This design was run with a modified .lib file in place of the original IHP SG13G2 PDK's. Gate delays, capacitances and power were changed (see the excerpt below), so these are not the results of the original IHP SG13G2. The PDK's .lef, .gds and wire RC files are unchanged.

===== src/rtl/proc_pkg.sv =====
// Shared definitions for the multi-cycle sequencer and future pipelined
// variants of the same core.
//   state_t      : sequencer state enumeration (3-bit encoding)
//   EBREAK_INST  : EBREAK encoding, treated as a halt request
//   ZERO_INST    : all-zero word, treated as a halt (runaway fetch guard)
//   XLEN_DEFAULT : default datapath / address width
package proc_pkg;

    localparam int XLEN_DEFAULT = 64;

    localparam logic [31:0] EBREAK_INST = 32'h0010_0073;
    localparam logic [31:0] ZERO_INST   = 32'h0000_0000;

    typedef enum logic [2:0] {
        ST_BOOT   = 3'd0,
        ST_FETCH  = 3'd1,
        ST_DECODE = 3'd2,
        ST_EXEC   = 3'd3,
        ST_MEM    = 3'd4,
        ST_WB     = 3'd5,
        ST_HALT   = 3'd6
    } state_t;

    function automatic logic is_halt_inst(input logic [31:0] word);
        return (word == EBREAK_INST) || (word == ZERO_INST);
    endfunction

endpackage


===== src/rtl/multicycle_sequencer.sv =====
// Multi-cycle control sequencer. Owns pc, the instruction register, the
// latched ALU result and the memory-data register, and steps each instruction
// through FETCH / DECODE / EXEC / MEM / WB with req/valid handshakes to the
// instruction and data memories. Detects halts and counts retirements.
//
// Ports:
//   clk, reset                         clock, asynchronous active-high reset
//   imem_req/imem_addr                 fetch request (held until imem_valid)
//   imem_valid/imem_rdata              fetch response
//   inst                               instruction register, drives decode
//   dec_is_load/store/branch/reg_write decode class flags for inst
//   alu_result, br_taken, br_target    combinational datapath results
//   dmem_req/dmem_we/dmem_addr         data request (held until dmem_valid)
//   dmem_valid/dmem_rdata              data response
//   mdr, mem_to_reg, reg_write_en      write-back controls and load data
//   pc, retire, retired, halted        architectural status
module multicycle_sequencer
    import proc_pkg::*;
#(
    parameter int              XLEN     = XLEN_DEFAULT,
    parameter logic [XLEN-1:0] RESET_PC = '0,
    parameter int              CNT_W    = 32
) (
    input  logic             clk,
    input  logic             reset,
    output logic             imem_req,
    output logic [XLEN-1:0]  imem_addr,
    input  logic             imem_valid,
    input  logic [31:0]      imem_rdata,
    output logic [31:0]      inst,
    input  logic             dec_is_load,
    input  logic             dec_is_store,
    input  logic             dec_is_branch,
    input  logic             dec_reg_write,
    input  logic [XLEN-1:0]  alu_result,
    input  logic             br_taken,
    input  logic [XLEN-1:0]  br_target,
    output logic             dmem_req,
    output logic             dmem_we,
    output logic [XLEN-1:0]  dmem_addr,
    input  logic             dmem_valid,
    input  logic [XLEN-1:0]  dmem_rdata,
    output logic [XLEN-1:0]  mdr,
    output logic             mem_to_reg,
    output logic             reg_write_en,
    output logic [XLEN-1:0]  pc,
    output logic             retire,
    output logic [CNT_W-1:0] retired,
    output logic             halted
);

    state_t            state_reg, state_next;
    logic [31:0]       ir_reg, ir_next;
    logic [XLEN-1:0]   alu_q_reg, alu_q_next;
    logic [XLEN-1:0]   mdr_reg, mdr_next;
    logic [XLEN-1:0]   pc_reg, pc_next;
    logic [CNT_W-1:0]  retired_reg;
    logic              retire_reg;
    logic              retire_next;
    logic [XLEN-1:0]   pc_plus4;
    logic              is_mem;

    assign pc_plus4 = pc_reg + XLEN'(4);
    assign is_mem   = dec_is_load | dec_is_store;

    always_ff @(posedge clk or posedge reset) begin
        if (reset) begin
            state_reg   <= ST_BOOT;
            ir_reg      <= '0;
            alu_q_reg   <= '0;
            mdr_reg     <= '0;
            pc_reg      <= RESET_PC;
            retired_reg <= '0;
            retire_reg  <= 1'b0;
        end else begin
            state_reg   <= state_next;
            ir_reg      <= ir_next;
            alu_q_reg   <= alu_q_next;
            mdr_reg     <= mdr_next;
            pc_reg      <= pc_next;
            retire_reg  <= retire_next;
            if (retire_next) begin
                retired_reg <= retired_reg + CNT_W'(1);
            end
        end
    end

    always_comb begin
        state_next  = state_reg;
        ir_next     = ir_reg;
        alu_q_next  = alu_q_reg;
        mdr_next    = mdr_reg;
        pc_next     = pc_reg;
        retire_next = 1'b0;
        case (state_reg)
            ST_BOOT: begin
                state_next = ST_FETCH;
            end
            ST_FETCH: begin
                if (imem_valid) begin
                    ir_next    = imem_rdata;
                    state_next = ST_DECODE;
                end
            end
            ST_DECODE: begin
                state_next = is_halt_inst(ir_reg) ? ST_HALT : ST_EXEC;
            end
            ST_EXEC: begin
                alu_q_next = alu_result;
                if (is_mem) begin
                    state_next = ST_MEM;
                end else if (dec_is_branch) begin
                    // A taken branch to a misaligned target stops the core
                    // before anything architectural changes.
                    if (br_taken && (br_target[1:0] != 2'b00)) begin
                        state_next = ST_HALT;
                    end else begin
                        pc_next     = br_taken ? br_target : pc_plus4;
                        retire_next = 1'b1;
                        state_next  = ST_FETCH;
                    end
                end else begin
                    state_next = ST_WB;
                end
            end
            ST_MEM: begin
                if (dmem_valid) begin
                    // Store wins when both class flags are set.
                    if (dec_is_store) begin
                        pc_next     = pc_plus4;
                        retire_next = 1'b1;
                        state_next  = ST_FETCH;
                    end else begin
                        mdr_next   = dmem_rdata;
                        state_next = ST_WB;
                    end
                end
            end
            ST_WB: begin
                pc_next     = pc_plus4;
                retire_next = 1'b1;
                state_next  = ST_FETCH;
            end
            ST_HALT: begin
                state_next = ST_HALT;
            end
            default: begin
                state_next = ST_BOOT;
            end
        endcase
    end

    // Moore outputs: decoded from state and the IR-derived class flags only,
    // never from the memory valid inputs.
    assign imem_req     = (state_reg == ST_FETCH);
    assign imem_addr    = pc_reg;
    assign dmem_req     = (state_reg == ST_MEM);
    assign dmem_we      = dmem_req & dec_is_store;
    assign dmem_addr    = alu_q_reg;
    assign reg_write_en = (state_reg == ST_WB) & dec_reg_write;
    assign mem_to_reg   = (state_reg == ST_WB) & dec_is_load & ~dec_is_store;
    assign halted       = (state_reg == ST_HALT);

    // retire is registered alongside the counter, so it is high for exactly
    // the cycle in which retired first shows its incremented value.
    assign retire  = retire_reg;
    assign retired = retired_reg;
    assign inst    = ir_reg;
    assign mdr     = mdr_reg;
    assign pc      = pc_reg;

endmodule


===== config.mk =====
export PLATFORM = ihp-sg13g2
export DESIGN_NAME = multicycle_sequencer
export DESIGN_NICKNAME = d
export VERILOG_FILES = /design/src/rtl/proc_pkg.sv /design/src/rtl/multicycle_sequencer.sv
export SDC_FILE = /design/constraint.sdc
export NUM_CORES = 1
export LEC_CHECK = 0
export ABC_AREA = 1
export BUFFER_PORTS_ARGS = -buffer_cell sg13g2_buf_2
export CAP_MARGIN = 30
export CORE_ASPECT_RATIO = 1.25
export CORE_MARGIN = 20
export CORE_UTILIZATION = 45
export CTS_CLUSTER_DIAMETER = 200
export DETAILED_ROUTE_END_ITERATION = 12
export GPL_ROUTABILITY_DRIVEN = 0
export LIB_FILES = /design/modified/sg13g2_stdcell_typ_1p20V_25C.lib
export PLACE_DENSITY = 0.73
export SKIP_CTS_REPAIR_TIMING = 1
export SLEW_MARGIN = 15
export SYNTH_ARGS = -nofsm -noshare
export SYNTH_HDL_FRONTEND = slang
export SYNTH_SLANG_ARGS = --single-unit

===== constraint.sdc =====
create_clock -name clk -period 5.3 [get_ports clk]
set_input_delay 1.59 -clock clk [delete_from_list [all_inputs] [get_ports clk]]
set_output_delay 1.59 -clock clk [all_outputs]
set_load 0.1 [all_outputs]

===== ihp-sg13g2_excerpts/config.mk =====
# From ihp-sg13g2/config.mk (excerpt)
# The design's config.mk overrides what is set with ?=.
export DONT_USE_CELLS += \
sg13g2_lgcp_1 \
sg13g2_sighold \
sg13g2_slgcp_1 \
sg13g2_dfrbp_2
export IO_PLACER_V ?= Metal2
export IO_PLACER_H ?= Metal3
export CORE_MARGIN ?= 17.5
export PLACE_DENSITY ?= 0.65
export MIN_ROUTING_LAYER    ?= Metal2
export MAX_ROUTING_LAYER    ?= Metal5

===== ihp-sg13g2_excerpts/tech.lef =====
# From ihp-sg13g2/lef/sg13g2_tech.lef (excerpt)
LAYER Metal1
  TYPE ROUTING ;
  DIRECTION HORIZONTAL ;
  PITCH 0.42 ;
  WIDTH 0.16 ;
END Metal1
LAYER Metal2
  TYPE ROUTING ;
  DIRECTION VERTICAL ;
  PITCH 0.48 ;
  WIDTH 0.20 ;
END Metal2
LAYER Metal3
  TYPE ROUTING ;
  DIRECTION HORIZONTAL ;
  PITCH 0.42 ;
  WIDTH 0.20 ;
END Metal3
LAYER Metal4
  TYPE ROUTING ;
  DIRECTION VERTICAL ;
  PITCH 0.48 ;
  WIDTH 0.20 ;
END Metal4
LAYER Metal5
  TYPE ROUTING ;
  DIRECTION HORIZONTAL ;
  PITCH 0.42 ;
  WIDTH 0.20 ;
END Metal5
# From ihp-sg13g2/lef/sg13g2_stdcell.lef (excerpt)
SITE CoreSite
  CLASS CORE ;
  SIZE 0.48 BY 3.78 ;
END CoreSite

===== ihp-sg13g2_excerpts/setRC.tcl =====
# From ihp-sg13g2/setRC.tcl (excerpt)
# kohm/um and pF/um, for estimates until the routed wires are extracted.
set_layer_rc -layer Metal2 -resistance 2.53519E-03 -capacitance 1.69121E-04
set_layer_rc -layer Metal3 -resistance 1.54329E-03 -capacitance 1.82832E-04
set_layer_rc -layer Metal4 -resistance 6.31424E-04 -capacitance 1.66454E-04
set_layer_rc -layer Metal5 -resistance 6.84051E-04 -capacitance 8.57431E-05
set_wire_rc -signal -resistance 2.07259E-03 -capacitance 1.73072E-04
set_wire_rc -clock -resistance 2.48603E-03 -capacitance 1.44812E-04

===== ihp-sg13g2_excerpts/modified/cells.lib =====
/* modified .lib: these are not the original PDK's values */
/* Excerpt of the modified library that the flow read. Cells: for some kinds of gate, the type with
   the most total area after synthesis of the first run. Some cells of the worst setup path after
   synthesis of the first run are included. Some of that path's arcs have their delay table, with
   only the index points near the path's slews and loads. The other tables are samples, cut to their
   first index points. Everything else is left out. */
/* /design/modified/sg13g2_stdcell_typ_1p20V_25C.lib (modified) */
library (sg13g2_stdcell_typ_1p20V_25C) {
  delay_model : table_lookup;
  capacitive_load_unit (1,pf);
  leakage_power_unit : "1pW";
  time_unit : "1ns";
  voltage_unit : "1V";
  nom_voltage : 1.2;
  power_lut_template (POWER_7x7ds1) {
    variable_1 : input_transition_time;
    variable_2 : total_output_net_capacitance;
  }
  lu_table_template (TIMING_DELAY_7x7ds1) {
    variable_1 : input_net_transition;
    variable_2 : total_output_net_capacitance;
  }
  power_lut_template (passive_POWER_7x1ds1) {
    variable_1 : input_transition_time;
  }
  cell (sg13g2_a21oi_1) {
    area : 9.072;
    cell_leakage_power : 100.74;
    pin (Y) {
      direction : "output";
      function : "!((A1*A2)+B1)";
      timing () {
        related_pin : "A1";
        timing_sense : negative_unate;
        timing_type : combinational;
        cell_rise (TIMING_DELAY_7x7ds1) {
          index_1 ("0.0186, 0.0966, 0.174");
          index_2 ("0.001, 0.0234, 0.039");
          values ( \
            "0.0403428, 0.153685, 0.231113", \
            "0.0624771, 0.181599, 0.259392", \
            "0.0745935, 0.205069, 0.283852" \
          );
        }
      }
    }
    pin (A1) {
      direction : "input";
      capacitance : 0.00198919;
    }
    pin (A2) {
      direction : "input";
      capacitance : 0.00201266;
    }
    pin (B1) {
      direction : "input";
      capacitance : 0.00189967;
    }
  }
  cell (sg13g2_and3_1) {
    area : 12.7008;
    cell_leakage_power : 82.1307;
    pin (X) {
      direction : "output";
      function : "(A*B*C)";
      timing () {
        related_pin : "A";
        timing_sense : positive_unate;
        timing_type : combinational;
        cell_rise (TIMING_DELAY_7x7ds1) {
          index_1 ("0.0186, 0.0966, 0.174");
          index_2 ("0.001, 0.0234");
          values ( \
            "0.0988904, 0.182059", \
            "0.13387, 0.2176", \
            "0.159334, 0.244752" \
          );
        }
      }
    }
    pin (A) {
      direction : "input";
      capacitance : 0.00172429;
    }
    pin (B) {
      direction : "input";
      capacitance : 0.0017098;
    }
    pin (C) {
      direction : "input";
      capacitance : 0.00171529;
    }
  }
  cell (sg13g2_buf_1) {
    area : 7.2576;
    cell_leakage_power : 73.9124;
    pin (X) {
      direction : "output";
      function : "A";
      timing () {
        related_pin : "A";
        timing_sense : positive_unate;
        timing_type : combinational;
        cell_rise (TIMING_DELAY_7x7ds1) {
          index_1 ("0.0186, 0.0966, 0.174");
          index_2 ("0.001, 0.0234");
          values ( \
            "0.0611321, 0.141837", \
            "0.102058, 0.18355", \
            "0.127659, 0.210058" \
          );
        }
      }
    }
    pin (A) {
      direction : "input";
      capacitance : 0.0014712;
    }
  }
  cell (sg13g2_dfrbpq_1) {
    area : 48.9888;
    cell_leakage_power : 280.784;
    pin (Q) {
      direction : "output";
      function : "IQ";
      timing () {
        related_pin : "CLK";
        timing_sense : non_unate;
        timing_type : rising_edge;
        cell_rise (TIMING_DELAY_7x7ds1) {
          index_1 ("0.0186, 0.0966, 0.174");
          index_2 ("0.001, 0.0234");
          values ( \
            "0.167254, 0.237065", \
            "0.207455, 0.277881", \
            "0.234921, 0.305218" \
          );
        }
      }
    }
    pin (CLK) {
      direction : "input";
      capacitance : 0.00191108;
      internal_power () {
        rise_power (passive_POWER_7x1ds1) {
          index_1 ("0.0186, 0.0966");
          values ( \
            "0.00806416, 0.00778216" \
          );
        }
      }
    }
    pin (D) {
      direction : "input";
      capacitance : 0.000979538;
    }
    pin (RESET_B) {
      direction : "input";
      capacitance : 0.0035098;
    }
    ff (IQ,IQN) {
      clear : "RESET_B'";
      clocked_on : "CLK";
      next_state : "D";
    }
  }
  cell (sg13g2_inv_1) {
    area : 5.4432;
    cell_leakage_power : 45.9923;
    pin (Y) {
      direction : "output";
      function : "!(A)";
      timing () {
        related_pin : "A";
        timing_sense : negative_unate;
        timing_type : combinational;
        cell_fall (TIMING_DELAY_7x7ds1) {
          index_1 ("0.0186, 0.0966");
          index_2 ("0.001, 0.0234, 0.039");
          values ( \
            "0.0180943, 0.0656549, 0.0970133", \
            "0.0361126, 0.107244, 0.141489" \
          );
        }
      }
    }
    pin (A) {
      direction : "input";
      capacitance : 0.00226529;
    }
  }
  cell (sg13g2_mux2_1) {
    area : 18.144;
    cell_leakage_power : 123.169;
    pin (X) {
      direction : "output";
      function : "(!S*A0)+(S*A1)";
      timing () {
        related_pin : "A0";
        timing_sense : positive_unate;
        timing_type : combinational;
        cell_rise (TIMING_DELAY_7x7ds1) {
          index_1 ("0.0186, 0.0966");
          index_2 ("0.001, 0.0234, 0.039");
          values ( \
            "0.0614324, 0.116346, 0.150862", \
            "0.0890472, 0.144219, 0.178811" \
          );
        }
      }
      internal_power () {
        related_pin : "S";
        rise_power (POWER_7x7ds1) {
          index_1 ("0.0186, 0.0966, 0.174");
          index_2 ("0.001, 0.0234, 0.039");
          values ( \
            "0.00680758, 0.00709303, 0.00711365", \
            "0.00673907, 0.00701005, 0.00705385", \
            "0.00671567, 0.00693355, 0.00697975" \
          );
        }
      }
    }
    pin (A0) {
      direction : "input";
      capacitance : 0.00194638;
    }
    pin (A1) {
      direction : "input";
      capacitance : 0.00201923;
    }
    pin (S) {
      direction : "input";
      capacitance : 0.00353522;
    }
  }
  cell (sg13g2_nand2_1) {
    area : 7.2576;
    cell_leakage_power : 35.7481;
    pin (Y) {
      direction : "output";
      function : "!(A*B)";
      timing () {
        related_pin : "A";
        timing_sense : negative_unate;
        timing_type : combinational;
        cell_rise (TIMING_DELAY_7x7ds1) {
          index_1 ("0.0186, 0.0966, 0.174");
          index_2 ("0.001, 0.0234");
          values ( \
            "0.0179472, 0.0686196", \
            "0.0345274, 0.102315", \
            "0.0428016, 0.129013" \
          );
        }
      }
      internal_power () {
        related_pin : "B";
        rise_power (POWER_7x7ds1) {
          index_1 ("0.0186, 0.0966, 0.174");
          index_2 ("0.001, 0.0234");
          values ( \
            "0.00172634, 0.00185691", \
            "0.00159133, 0.00173643", \
            "0.00169429, 0.00168186" \
          );
        }
      }
    }
    pin (A) {
      direction : "input";
      capacitance : 0.00190471;
    }
    pin (B) {
      direction : "input";
      capacitance : 0.00196556;
    }
  }
  cell (sg13g2_nor2_1) {
    area : 7.2576;
    cell_leakage_power : 42.291;
    pin (Y) {
      direction : "output";
      function : "!(A+B)";
    }
    pin (A) {
      direction : "input";
      capacitance : 0.00255417;
    }
    pin (B) {
      direction : "input";
      capacitance : 0.00245201;
    }
  }
  cell (sg13g2_nor3_1) {
    area : 9.072;
    pin (Y) {
      direction : "output";
      function : "!(A+B+C)";
      timing () {
        related_pin : "B";
        timing_sense : negative_unate;
        timing_type : combinational;
        cell_rise (TIMING_DELAY_7x7ds1) {
          index_1 ("0.0186, 0.0966");
          index_2 ("0.0648, 0.108, 0.18");
          values ( \
            "0.543644, 0.868118, 1.40889", \
            "0.569286, 0.89434, 1.43505" \
          );
        }
      }
    }
    pin (A) {
      direction : "input";
      capacitance : 0.00252922;
    }
    pin (B) {
      direction : "input";
      capacitance : 0.0025387;
    }
    pin (C) {
      direction : "input";
      capacitance : 0.00243496;
    }
  }
  cell (sg13g2_o21ai_1) {
    area : 9.072;
    cell_leakage_power : 103.845;
    pin (Y) {
      direction : "output";
      function : "!((A1+A2)*B1)";
      timing () {
        related_pin : "A1";
        timing_sense : negative_unate;
        timing_type : combinational;
        cell_rise (TIMING_DELAY_7x7ds1) {
          index_1 ("0.0186, 0.0966, 0.174");
          index_2 ("0.001, 0.0234, 0.039");
          values ( \
            "0.0808782, 0.270589, 0.400491", \
            "0.115371, 0.309799, 0.440043", \
            "0.1378, 0.343356, 0.474077" \
          );
        }
      }
    }
    pin (A1) {
      direction : "input";
      capacitance : 0.00236009;
    }
    pin (A2) {
      direction : "input";
      capacitance : 0.00233842;
    }
    pin (B1) {
      direction : "input";
      capacitance : 0.00224674;
    }
  }
  cell (sg13g2_xnor2_1) {
    area : 14.5152;
    cell_leakage_power : 130.494;
    pin (Y) {
      direction : "output";
      function : "!(A^B)";
      timing () {
        related_pin : "A";
        timing_sense : non_unate;
        timing_type : combinational;
        cell_rise (TIMING_DELAY_7x7ds1) {
          index_1 ("0.0186, 0.0966");
          index_2 ("0.001, 0.0234");
          values ( \
            "0.0718029, 0.246068", \
            "0.108158, 0.28853" \
          );
        }
      }
    }
    pin (A) {
      direction : "input";
      capacitance : 0.00511583;
    }
    pin (B) {
      direction : "input";
      capacitance : 0.00463036;
    }
  }
}

The following results are with the modified .lib, not the original.
### Cells and area after synthesis of the first run, for the excerpt's cell types

Cells by type:

| cell | number | total area (sq um) |
|---|---|---|
| dfrbpq_1 | 260 | 12737.1 |
| mux2_1 | 151 | 2739.7 |
| nand2_1 | 179 | 1299.1 |
| buf_1 | 109 | 791.1 |
| inv_1 | 100 | 544.3 |
| nor2_1 | 73 | 529.8 |
| a21oi_1 | 39 | 353.8 |
| xnor2_1 | 24 | 348.4 |
| o21ai_1 | 36 | 326.6 |
| nor3_1 | 25 | 226.8 |
| and3_1 | 4 | 50.8 |
| types not in the excerpt (19) | 227 | 2389.3 |
| all cells | 1227 | 22336.9 |

### Worst setup path after synthesis of the first run, arc by arc

OpenSTA, ideal clock, no wires.

| start of the path | value |
|---|---|
| kind | input -> output |
| input arrival | 1.5900 ns |

Arcs:

| cell | arc | transitions | input slew (ns) | fanout | load capacitance (pF) | cell delay (ns) | output arrival (ns) |
|---|---|---|---|---|---|---|---|
| inv_1 | A->Y | rise->fall | 0.0000 | 5 | 0.0104 | 0.0314 | 1.6214 |
| nor3_1 | B->Y | fall->rise | 0.0310 | 1 | 0.1000 | 0.8122 | 2.4335 |

| at the end point | value |
|---|---|
| arrival | 2.4335 ns |
| data required time | 3.7100 ns |
| setup slack | 1.2765 ns |

The following results are with the modified .lib, not the original.
==> results of run 1 <==
==> critical path: stages <==
cell and delay (ns):
buf_2 0.08, inv_1 0.06, nor3_1 0.08, buf_2 0.28
==> synth_stat cells (11+ instances only) <==
master    count  area [um2]
a21oi_1      39         354
buf_1       109         791
dfrbpq_1    260       12700
inv_1       100         544
mux2_1      151        2740
nand2_1     179        1300
nand2b_1     20         181
nand3_1      73         662
nand3b_1     11         140
nand4_1      24         261
nor2_1       73         530
nor2b_1      20         181
nor3_1       25         227
o21ai_1      36         327
xnor2_1      24         348
==> final cells by class <==
cell class / count / area, um2 / area share, %
multi-input combinational: 739 / 8040 / 27.6
timing repair buffer: 659 / 5800 / 19.9
inverter: 104 / 573 / 1.96
clock inverter: 1 / 10.9 / 0.0373
clock buffer: 49 / 2030 / 6.94
sequential: 260 / 12700 / 43.6
==> metal layers <==
| layer | track usage [%] | share of wire [%] | wire length (um) | vias up |
|---|---|---|---|---|
| Metal1 | - | - | - | 5373 |
| Metal2 | 28.0 | 53 | 32800 | 5063 |
| Metal3 | 17.5 | 44 | 27000 | 235 |
| Metal4 | 0.162 | 2.5 | 1560 | 0 |
| Metal5 | 0 | 0 | 0 | - |
==> worst max path at each step <==
stage                             from                        to  slack (ns)
after floorplan                  reset  dmem_addr[0]$_DFFE_PP0P_        0.68
after global placement    dec_is_store                   dmem_we        1.64
after detailed placement   dec_is_load                mem_to_reg        1.62
after CTS                  dec_is_load                mem_to_reg        1.62
after global routing      dec_is_store                   dmem_we        1.56
final                     dec_is_store                   dmem_we        1.62
==> power breakdown <==
part | switching [mW] | internal [mW] | total (mW)
Sequential | 0.366 | 2.80 | 3.16
Clock | 0.468 | 0.936 | 1.40
Combinational | 4.43 | 0.970 | 5.40
==> cells by family after synthesis <==
logic type / count (synthesis) / share of synthesized area (%)
buf+inv: 228 / 6.97
flops: 260 / 57.0
xor+xnor: 31 / 2.01
simple gates: 462 / 17.6
mux: 151 / 12.3
compound gates: 95 / 4.17
==> out/metrics.cfg, run 1 <==
[yosys]
synth_ff_type=dfrbpq_1
synth_cells=1227
ys_ff_latch=260
syn_avg_cell_area_um2=18.2
synth_cell_types=30
synth-seq-area-share_pct=57.0
synth_area_um2=22300
yosys_warnings=1
synthesis.nets=1460

[timing]
max_freq_mhz=272
fin_hold_ws_ns=0.282
worst_pin_slew_ns=0.349
fin_tns_setup_ns=0
fin_skew_ns=0.00969
slew_headroom_pct=86.1
worst_slack_ns=1.62
slew_viol_final=0
fin_crit_ns=3.68
setup-violations-final=0
final.period_utilization_pct=69.5
hold_viol=0
rsz0062_at_grt=false
drv_fanout=0

[worst_setup_path]
reg2reg_slack_ns=3.14
r2r-end=imem_addr[43]$_DFFE_PP0P_
reg2reg_depth=13
critPathKind=primary input to primary output
critPathArrivalTime_ns=2.09
cp_max_fo=5
startpoint_type=primary input
required_ns=3.71
end_kind=primary output
regToRegStartpoint=state_reg[0]$_DFFE_PP0P_

[min_path]
worstHoldPathType=flip-flop to flip-flop
worstHoldStart=imem_addr[0]$_DFFE_PP0P_
hold_depth=1
min_to=imem_addr[0]$_DFFE_PP0P_

[power_and_ir_drop]
p_leak_nw=1190
ir_drop_mv=7.60
p_per_area_nw_per_um2=342
power_mw=9.97

[floorplanning]
num_rows=65
die_area_um2=69200
core_um2=48800
fp.dieW_um=239
die_y_um=289
io_pins=560
start_util_pct=45.7
num_tap_cells=0

[global_route]
grt_antenna_before_repair=0
first_global_vias=11006
gr-total-overflow=0
grtUsageTotal_pct=11.2
grt_max_degree=9
grt_pass1_wl_mm=88.1

[final_layout]
fillers=2466
fin_util_pct=59.8
n_antenna_cell=0
area_growth_pct=30.7
nets=2039
stdcell_area_um2=29200
drive_above_1_share_pct=35.1
final_cell_count_no_fill=1812
layout_commonest_cell=buf_2
most-common-layout-cells=559 x buf_2, 260 x dfrbpq_1, 179 x nand2_1

[clock_tree]
clk_pin_slew_worst_paths_ns=0.03
tritoncts=built
htreeDepth=3
cts_buffer_depth=3
numCtsBuffers=42
cts-root-buf=buf_8
cts_sinks=260
clk_latency_ns=0.34

[detailed_routing]
vias=10671
drtIter0Drc=660
first_pass_iters=6
drc=0
wl_per_cell_um=33.8
viasPerCell=5.89
drt-total-wl_mm=61.3
drtAntennaViolNets=0

[placed_design]
placed_cell_area_um2=27200
pre_cts_slack_ns=1.62
io_buffers=559
dp_hpwl_mm=51.1
dpl.cell_count=1762

[job]
cap_violations=0

[status]
status=complete, no violations

Power figures use the tool's default switching activity.
==> run 2: changes to the inputs <==
==> constraint.sdc (replaced) <==
create_clock -name clk -period 3.5 [get_ports clk]
set_input_delay 1.05 -clock clk [delete_from_list [all_inputs] [get_ports clk]]
set_output_delay 1.05 -clock clk [all_outputs]
set_load 0.1 [all_outputs]
The following results are with the modified .lib, not the original.
==> run 2 against run 1 <==
First-iteration DRC count increased by 5.8%. Sequential share of layout area about the same. Register-to-register slack worse by 1.8 ns. Non-clock buffer count up 2. Total power is 51% higher. Die area unchanged. Via count is 0.64% higher. Clock power rose by 51%. Count of clock-buffer cells in the layout unchanged.
==> out/metrics.cfg, run 2 (same netlist as run 1, synthesis figures left out) <==
[floorplanning]
start_util_pct=45.7  ; unchanged
io_pins=560  ; unchanged
fp.dieW_um=239  ; unchanged
die_y_um=289  ; unchanged
core_um2=48800  ; unchanged
die_area_um2=69200  ; unchanged
num_tap_cells=0  ; unchanged
num_rows=65  ; unchanged

[timing]
slew_headroom_pct=87.7  ; +1.6 points
fin_skew_ns=0.0178  ; +0.00807 ns
final.period_utilization_pct=77.7
rsz0062_at_grt=false
slew_viol_final=0  ; unchanged
drv_fanout=0  ; unchanged
fin_tns_setup_ns=0  ; unchanged
worst_pin_slew_ns=0.309  ; -0.0406 ns
worst_slack_ns=0.782  ; -0.835 ns
fin_crit_ns=2.72
setup-violations-final=0  ; unchanged
max_freq_mhz=368
hold_viol=0  ; unchanged

[power_and_ir_drop]
p_leak_nw=1180  ; -0.16%
ir_drop_mv=12.0  ; +58%
p_per_area_nw_per_um2=517  ; +51%

[final_layout]
fillers=2468  ; +0.081%
most-common-layout-cells=559 x buf_2, 260 x dfrbpq_1, 179 x nand2_1
multi_input_area_um2=8040  ; unchanged
n_antenna_cell=0  ; unchanged
nets=2041  ; +0.098%
regArea_um2=12700  ; unchanged
layout_commonest_cell=buf_2
area_growth_pct=30.7  ; about the same
drive_above_1_share_pct=35.1  ; about the same

[worst_setup_path]
end_kind=primary output
regToRegStartpoint=state_reg[0]$_DFFE_PP0P_
required_ns=2.45  ; -1.26 ns
critPathArrivalTime_ns=1.67  ; -0.42 ns
critPathKind=primary input to primary output
worstSetupStartpoint=dec_is_load
startpoint_type=primary input
cp_max_fo=3  ; -2

[detailed_routing]
wl_metal4_mm=1.52  ; -2.5%
drc=0  ; unchanged
routed-wl-metal3_mm=27.0  ; +0.15%
wl_per_cell_um=34.1  ; +0.79%
metal2_length_mm=33.3  ; +1.7%
first_pass_iters=5  ; -1
drtIter0Drc=698  ; +5.8%
viasPerCell=5.92  ; +0.53%
drtAntennaViolNets=0  ; unchanged
drt-total-wl_mm=61.9  ; +0.90%
vias=10739  ; +0.64%
top_layer_used=Metal4

[min_path]
worstHoldStart=imem_addr[0]$_DFFE_PP0P_
worstHoldPathType=flip-flop to flip-flop

[clock_tree]
cts-root-buf=buf_8
cts_buffer_depth=3  ; unchanged
clk_latency_ns=0.35  ; about the same
cts_sinks=260  ; unchanged
tritoncts=built
numCtsBuffers=42  ; unchanged
clk_pin_slew_worst_paths_ns=0.03  ; about the same
htreeDepth=3  ; unchanged

[global_route]
gr-total-overflow=0  ; unchanged
grtUsageTotal_pct=11.3  ; +0.10 points
first_global_vias=11060  ; +0.49%
grt_pass1_wl_mm=88.7  ; +0.60%
grt_max_degree=9  ; unchanged
grt_antenna_before_repair=0  ; unchanged

[placed_design]
pre_cts_slack_ns=0.659  ; -0.962 ns
dp_hpwl_mm=51.4  ; +0.48%
io_buffers=559  ; unchanged

[job]
cap_violations=0  ; unchanged

[status]
status=complete, no violations

## run 2: final timing paths
path,to,slack (ns),depth (start not counted)
max in group asynchronous,inst[24]$_DFFE_PP0P_,1.52,6
max reg2reg,dmem_addr[38]$_DFFE_PP0P_,1.35,9
min reg2reg,imem_addr[0]$_DFFE_PP0P_,0.28,1
min in group asynchronous,mdr[54]$_DFFE_PP0P_,1.20,3
max,mem_to_reg,0.78,4
min,imem_addr[0]$_DFFE_PP0P_,0.28,1
## run 2: layout make-up
class | count | area share (%)
flip-flops and latches | 260 | 43.6
multi-input cells | 739 | 27.5
repair buffers | 661 | 19.9
clock buffers | 49 | 6.94
inverters | 104 | 1.97
clock inverters | 1 | 0.0373
## run 2: report_power, final
part / switching, mW / internal [mW]
clock network: 0.693 / 1.42
registers: 0.565 / 4.23
logic: 6.71 / 1.47
total: 7.97 / 7.12
## run 2: metrics by stage
| step | instance area (um2) | hold WS (ns) | std cells | utilization (%) | power, mW |
|---|---|---|---|---|---|
| after floorplan | 22300 | 0.321 | 1227 | - | 11.3 |
| after global placement | 27200 | 0.271 | 1764 | 55.6 | 12.9 |
| after detailed placement | 27200 | 0.274 | 1764 | 55.6 | 13.0 |
| after CTS | 29200 | 0.284 | 1814 | 59.8 | 15.1 |
| after global routing | 29200 | 0.303 | 1814 | 59.8 | 15.6 |
| final | 29200 | 0.281 | 1814 | 59.8 | 15.1 |
## run 2: per-layer routing
layer	vias to the layer above	global-route usage, %
Metal3	211	17.4
Metal4	0	0.373
Metal1	5379	-
Metal5	-	0
Metal2	5149	28.4
## run 2: critical path, cell delays in order
cell    delay (ns)
buf_2         0.08
inv_1         0.05
nor3_1        0.14
buf_2         0.34
==> run 3: changes to the inputs <==
--- a/config.mk
+++ b/config.mk
@@ -15,7 +15,7 @@
 export DETAILED_ROUTE_END_ITERATION = 12
 export GPL_ROUTABILITY_DRIVEN = 0
 export LIB_FILES = /design/modified/sg13g2_stdcell_typ_1p20V_25C.lib
-export PLACE_DENSITY = 0.73
+export PLACE_DENSITY = 0.76
 export SKIP_CTS_REPAIR_TIMING = 1
 export SLEW_MARGIN = 15
 export SYNTH_ARGS = -nofsm -noshare
==> constraint.sdc (replaced) <==
create_clock -name clk -period 2.46 [get_ports clk]
set_input_delay 0.738 -clock clk [delete_from_list [all_inputs] [get_ports clk]]
set_output_delay 0.738 -clock clk [all_outputs]
set_load 0.1 [all_outputs]
The following results are with the modified .lib, not the original.
==> run 3 against run 2 <==
First-iteration DRC count down 23%. Routed wire length is 0.53% lower. Total power up 42%. Final area is 0.43% higher. Worst hold slack gained 0.0032 ns. Via count increased by 0.99%. Cell count is 0.83% higher. Non-clock buffer count is 15 higher. Critical path type unchanged. Critical endpoint is now dmem_we. Largest cell class unchanged.
==> out/metrics.cfg, run 3 (same netlist as run 1, synthesis figures left out) <==
[status]
status=complete, no violations

[worst_setup_path]
max_stage_delay_ns=0.32  ; -0.02 ns
cp_cell_sequence=buf_2, inv_1, nor3_1, buf_2
reg2reg_depth=15  ; +6
path_common_cell=buf_2
reg2reg_slack_ns=0.43  ; -0.92 ns
crit_buf_inv=3  ; unchanged
regToRegStartpoint=imem_addr[4]$_DFFE_PP0P_
crit_family=buffers and inverters
cpMaxStageDelayCell=buf_2
cp_max_fo=5  ; +2
startpoint_type=primary input
critPathArrivalTime_ns=1.31  ; -0.36 ns
critPathKind=primary input to primary output
end_kind=primary output
required_ns=1.72  ; -0.73 ns
r2r-end=imem_addr[63]$_DFFE_PP0P_

[timing]
fin_crit_ns=2.05
fin_tns_setup_ns=0  ; unchanged
drv_fanout=0  ; unchanged
slew_viol_final=0  ; unchanged
slew_headroom_pct=86.8  ; -0.93 points
fin_hold_ws_ns=0.284  ; +0.00325 ns
hold_viol=0  ; unchanged
final.period_utilization_pct=83.2
worst_pin_slew_ns=0.332  ; +0.0233 ns
setup-violations-final=0  ; unchanged
worst_slack_ns=0.413  ; -0.369 ns
rsz0062_at_grt=false
fin_skew_ns=0.0159  ; -0.00182 ns
max_freq_mhz=488

[clock_tree]
clk_pin_slew_worst_paths_ns=0.03  ; about the same
cts_buffer_depth=3  ; unchanged
cts-root-buf=buf_8
cts_sinks=260  ; unchanged
clk_latency_ns=0.35  ; about the same
numCtsBuffers=42  ; unchanged
htreeDepth=3  ; unchanged
tritoncts=built

[global_route]
grt_antenna_before_repair=0  ; unchanged
first_global_vias=11025  ; -0.32%
grtUsageTotal_pct=11.2  ; -0.10 points
grt_pass1_wl_mm=87.9  ; -0.84%
gr-total-overflow=0  ; unchanged
grt_max_degree=9  ; unchanged

[min_path]
worstHoldStart=retired[31]$_DFFE_PP0P_
hold_depth=2  ; +1
worstHoldPathType=flip-flop to flip-flop
min_to=retired[31]$_DFFE_PP0P_

[placed_design]
dp_hpwl_mm=51.4  ; about the same
pre_cts_slack_ns=0.125  ; -0.534 ns
dpl.cell_count=1779  ; +0.85%
io_buffers=559  ; unchanged

[power_and_ir_drop]
p_leak_nw=1180  ; -0.29%
switching_share_pct=52.8  ; about the same
p_per_area_nw_per_um2=733  ; +42%
seqPwrFrac_pct=31.7  ; about the same
switching_power_mw=11.3  ; +42%
ir_drop_mv=11.7  ; -2.2%
p_clk_share_pct=14.0  ; about the same
power_frac_comb_pct=54.2  ; about the same
p_int_mw=10.2  ; +43%
power_mw=21.5  ; +42%

[detailed_routing]
drtIter0Drc=539  ; -23%
first_pass_iters=4  ; -1
wl_per_cell_um=33.7  ; -1.3%
drt-total-wl_mm=61.6  ; -0.53%
viasPerCell=5.93  ; +0.16%
drc=0  ; unchanged
drtAntennaViolNets=0  ; unchanged
vias=10845  ; +0.99%

[final_layout]
area_growth_pct=31.3
nets=2056  ; +0.73%
final_cell_count_no_fill=1829  ; +0.83%
drive_above_1_share_pct=35.4  ; +0.26 points
most-common-layout-cells=569 x buf_2, 260 x dfrbpq_1, 179 x nand2_1
layout_commonest_cell=buf_2
n_antenna_cell=0  ; unchanged

[floorplanning]
io_pins=560  ; unchanged
num_rows=65  ; unchanged
core_um2=48800  ; unchanged
die_y_um=289  ; unchanged
num_tap_cells=0  ; unchanged
die_area_um2=69200  ; unchanged
fp.dieW_um=239  ; unchanged
start_util_pct=45.7  ; unchanged

[job]
cap_violations=0  ; unchanged

## run 3: cell types whose count changed in the layout (fill, tap and decap cells not counted), sizes merged
| cell | previous run | this run |
|---|---|---|
| buf | 710 | 725 |
## run 3: per-layer routing
| layer | GRT usage (%) | routed length [um] |
|---|---|---|
| Metal5 | 0 | 0 |
| Metal4 | 0.0497 | 1550 |
| Metal3 | 17.5 | 27100 |
| Metal2 | 28.2 | 32900 |
## run 3: through the flow
stage,utilization [%],area [um2]
after floorplan,-,22300
after global placement,55.9,27300
after detailed placement,55.9,27300
after CTS,60.1,29300
after global routing,60.1,29300
final,60.1,29300
## run 3: power groups by stage
stage | sequential [mW] | clock [mW] | combinational (mW)
after global routing | 6.97 | 3.18 | 12.1
after detailed placement | 6.84 | 0 | 11.6
after global placement | 6.79 | 0 | 11.6
after CTS | 6.82 | 3.03 | 11.7
after floorplan | 12.6 | 0 | 3.52
final | 6.82 | 3.02 | 11.7
## run 3: worst max-delay path by stage
stage,start,end,slack [ns],cells after the start
6_report,dec_is_store,dmem_we,0.41,4
5_1_grt,imem_addr[4]$_DFFE_PP0P_,imem_addr[63]$_DFFE_PP0P_,0.23,15
4_1_cts,dec_is_store,dmem_we,0.40,4
3_5_place_dp,br_target[1],imem_addr[12]$_DFFE_PP0P_,0.13,10
3_3_place_gp,br_target[1],imem_addr[12]$_DFFE_PP0P_,0.17,10
2_1_floorplan,reset,dmem_addr[0]$_DFFE_PP0P_,0.07,1
## run 3: final cells by class
class,count,area [um2]
fill,2458,19500
sequential,260,12700
multi-input combinational,739,8040
timing repair buffer,676,5940
clock buffer,49,2030
inverter,104,575
clock inverter,1,10.9
## run 3: worst min-delay path: cells and delay by family, from the launching register on
family,cells,cell delay [ns]
flip-flops,1,0.19
AND/OR/NAND/NOR,2,0.06
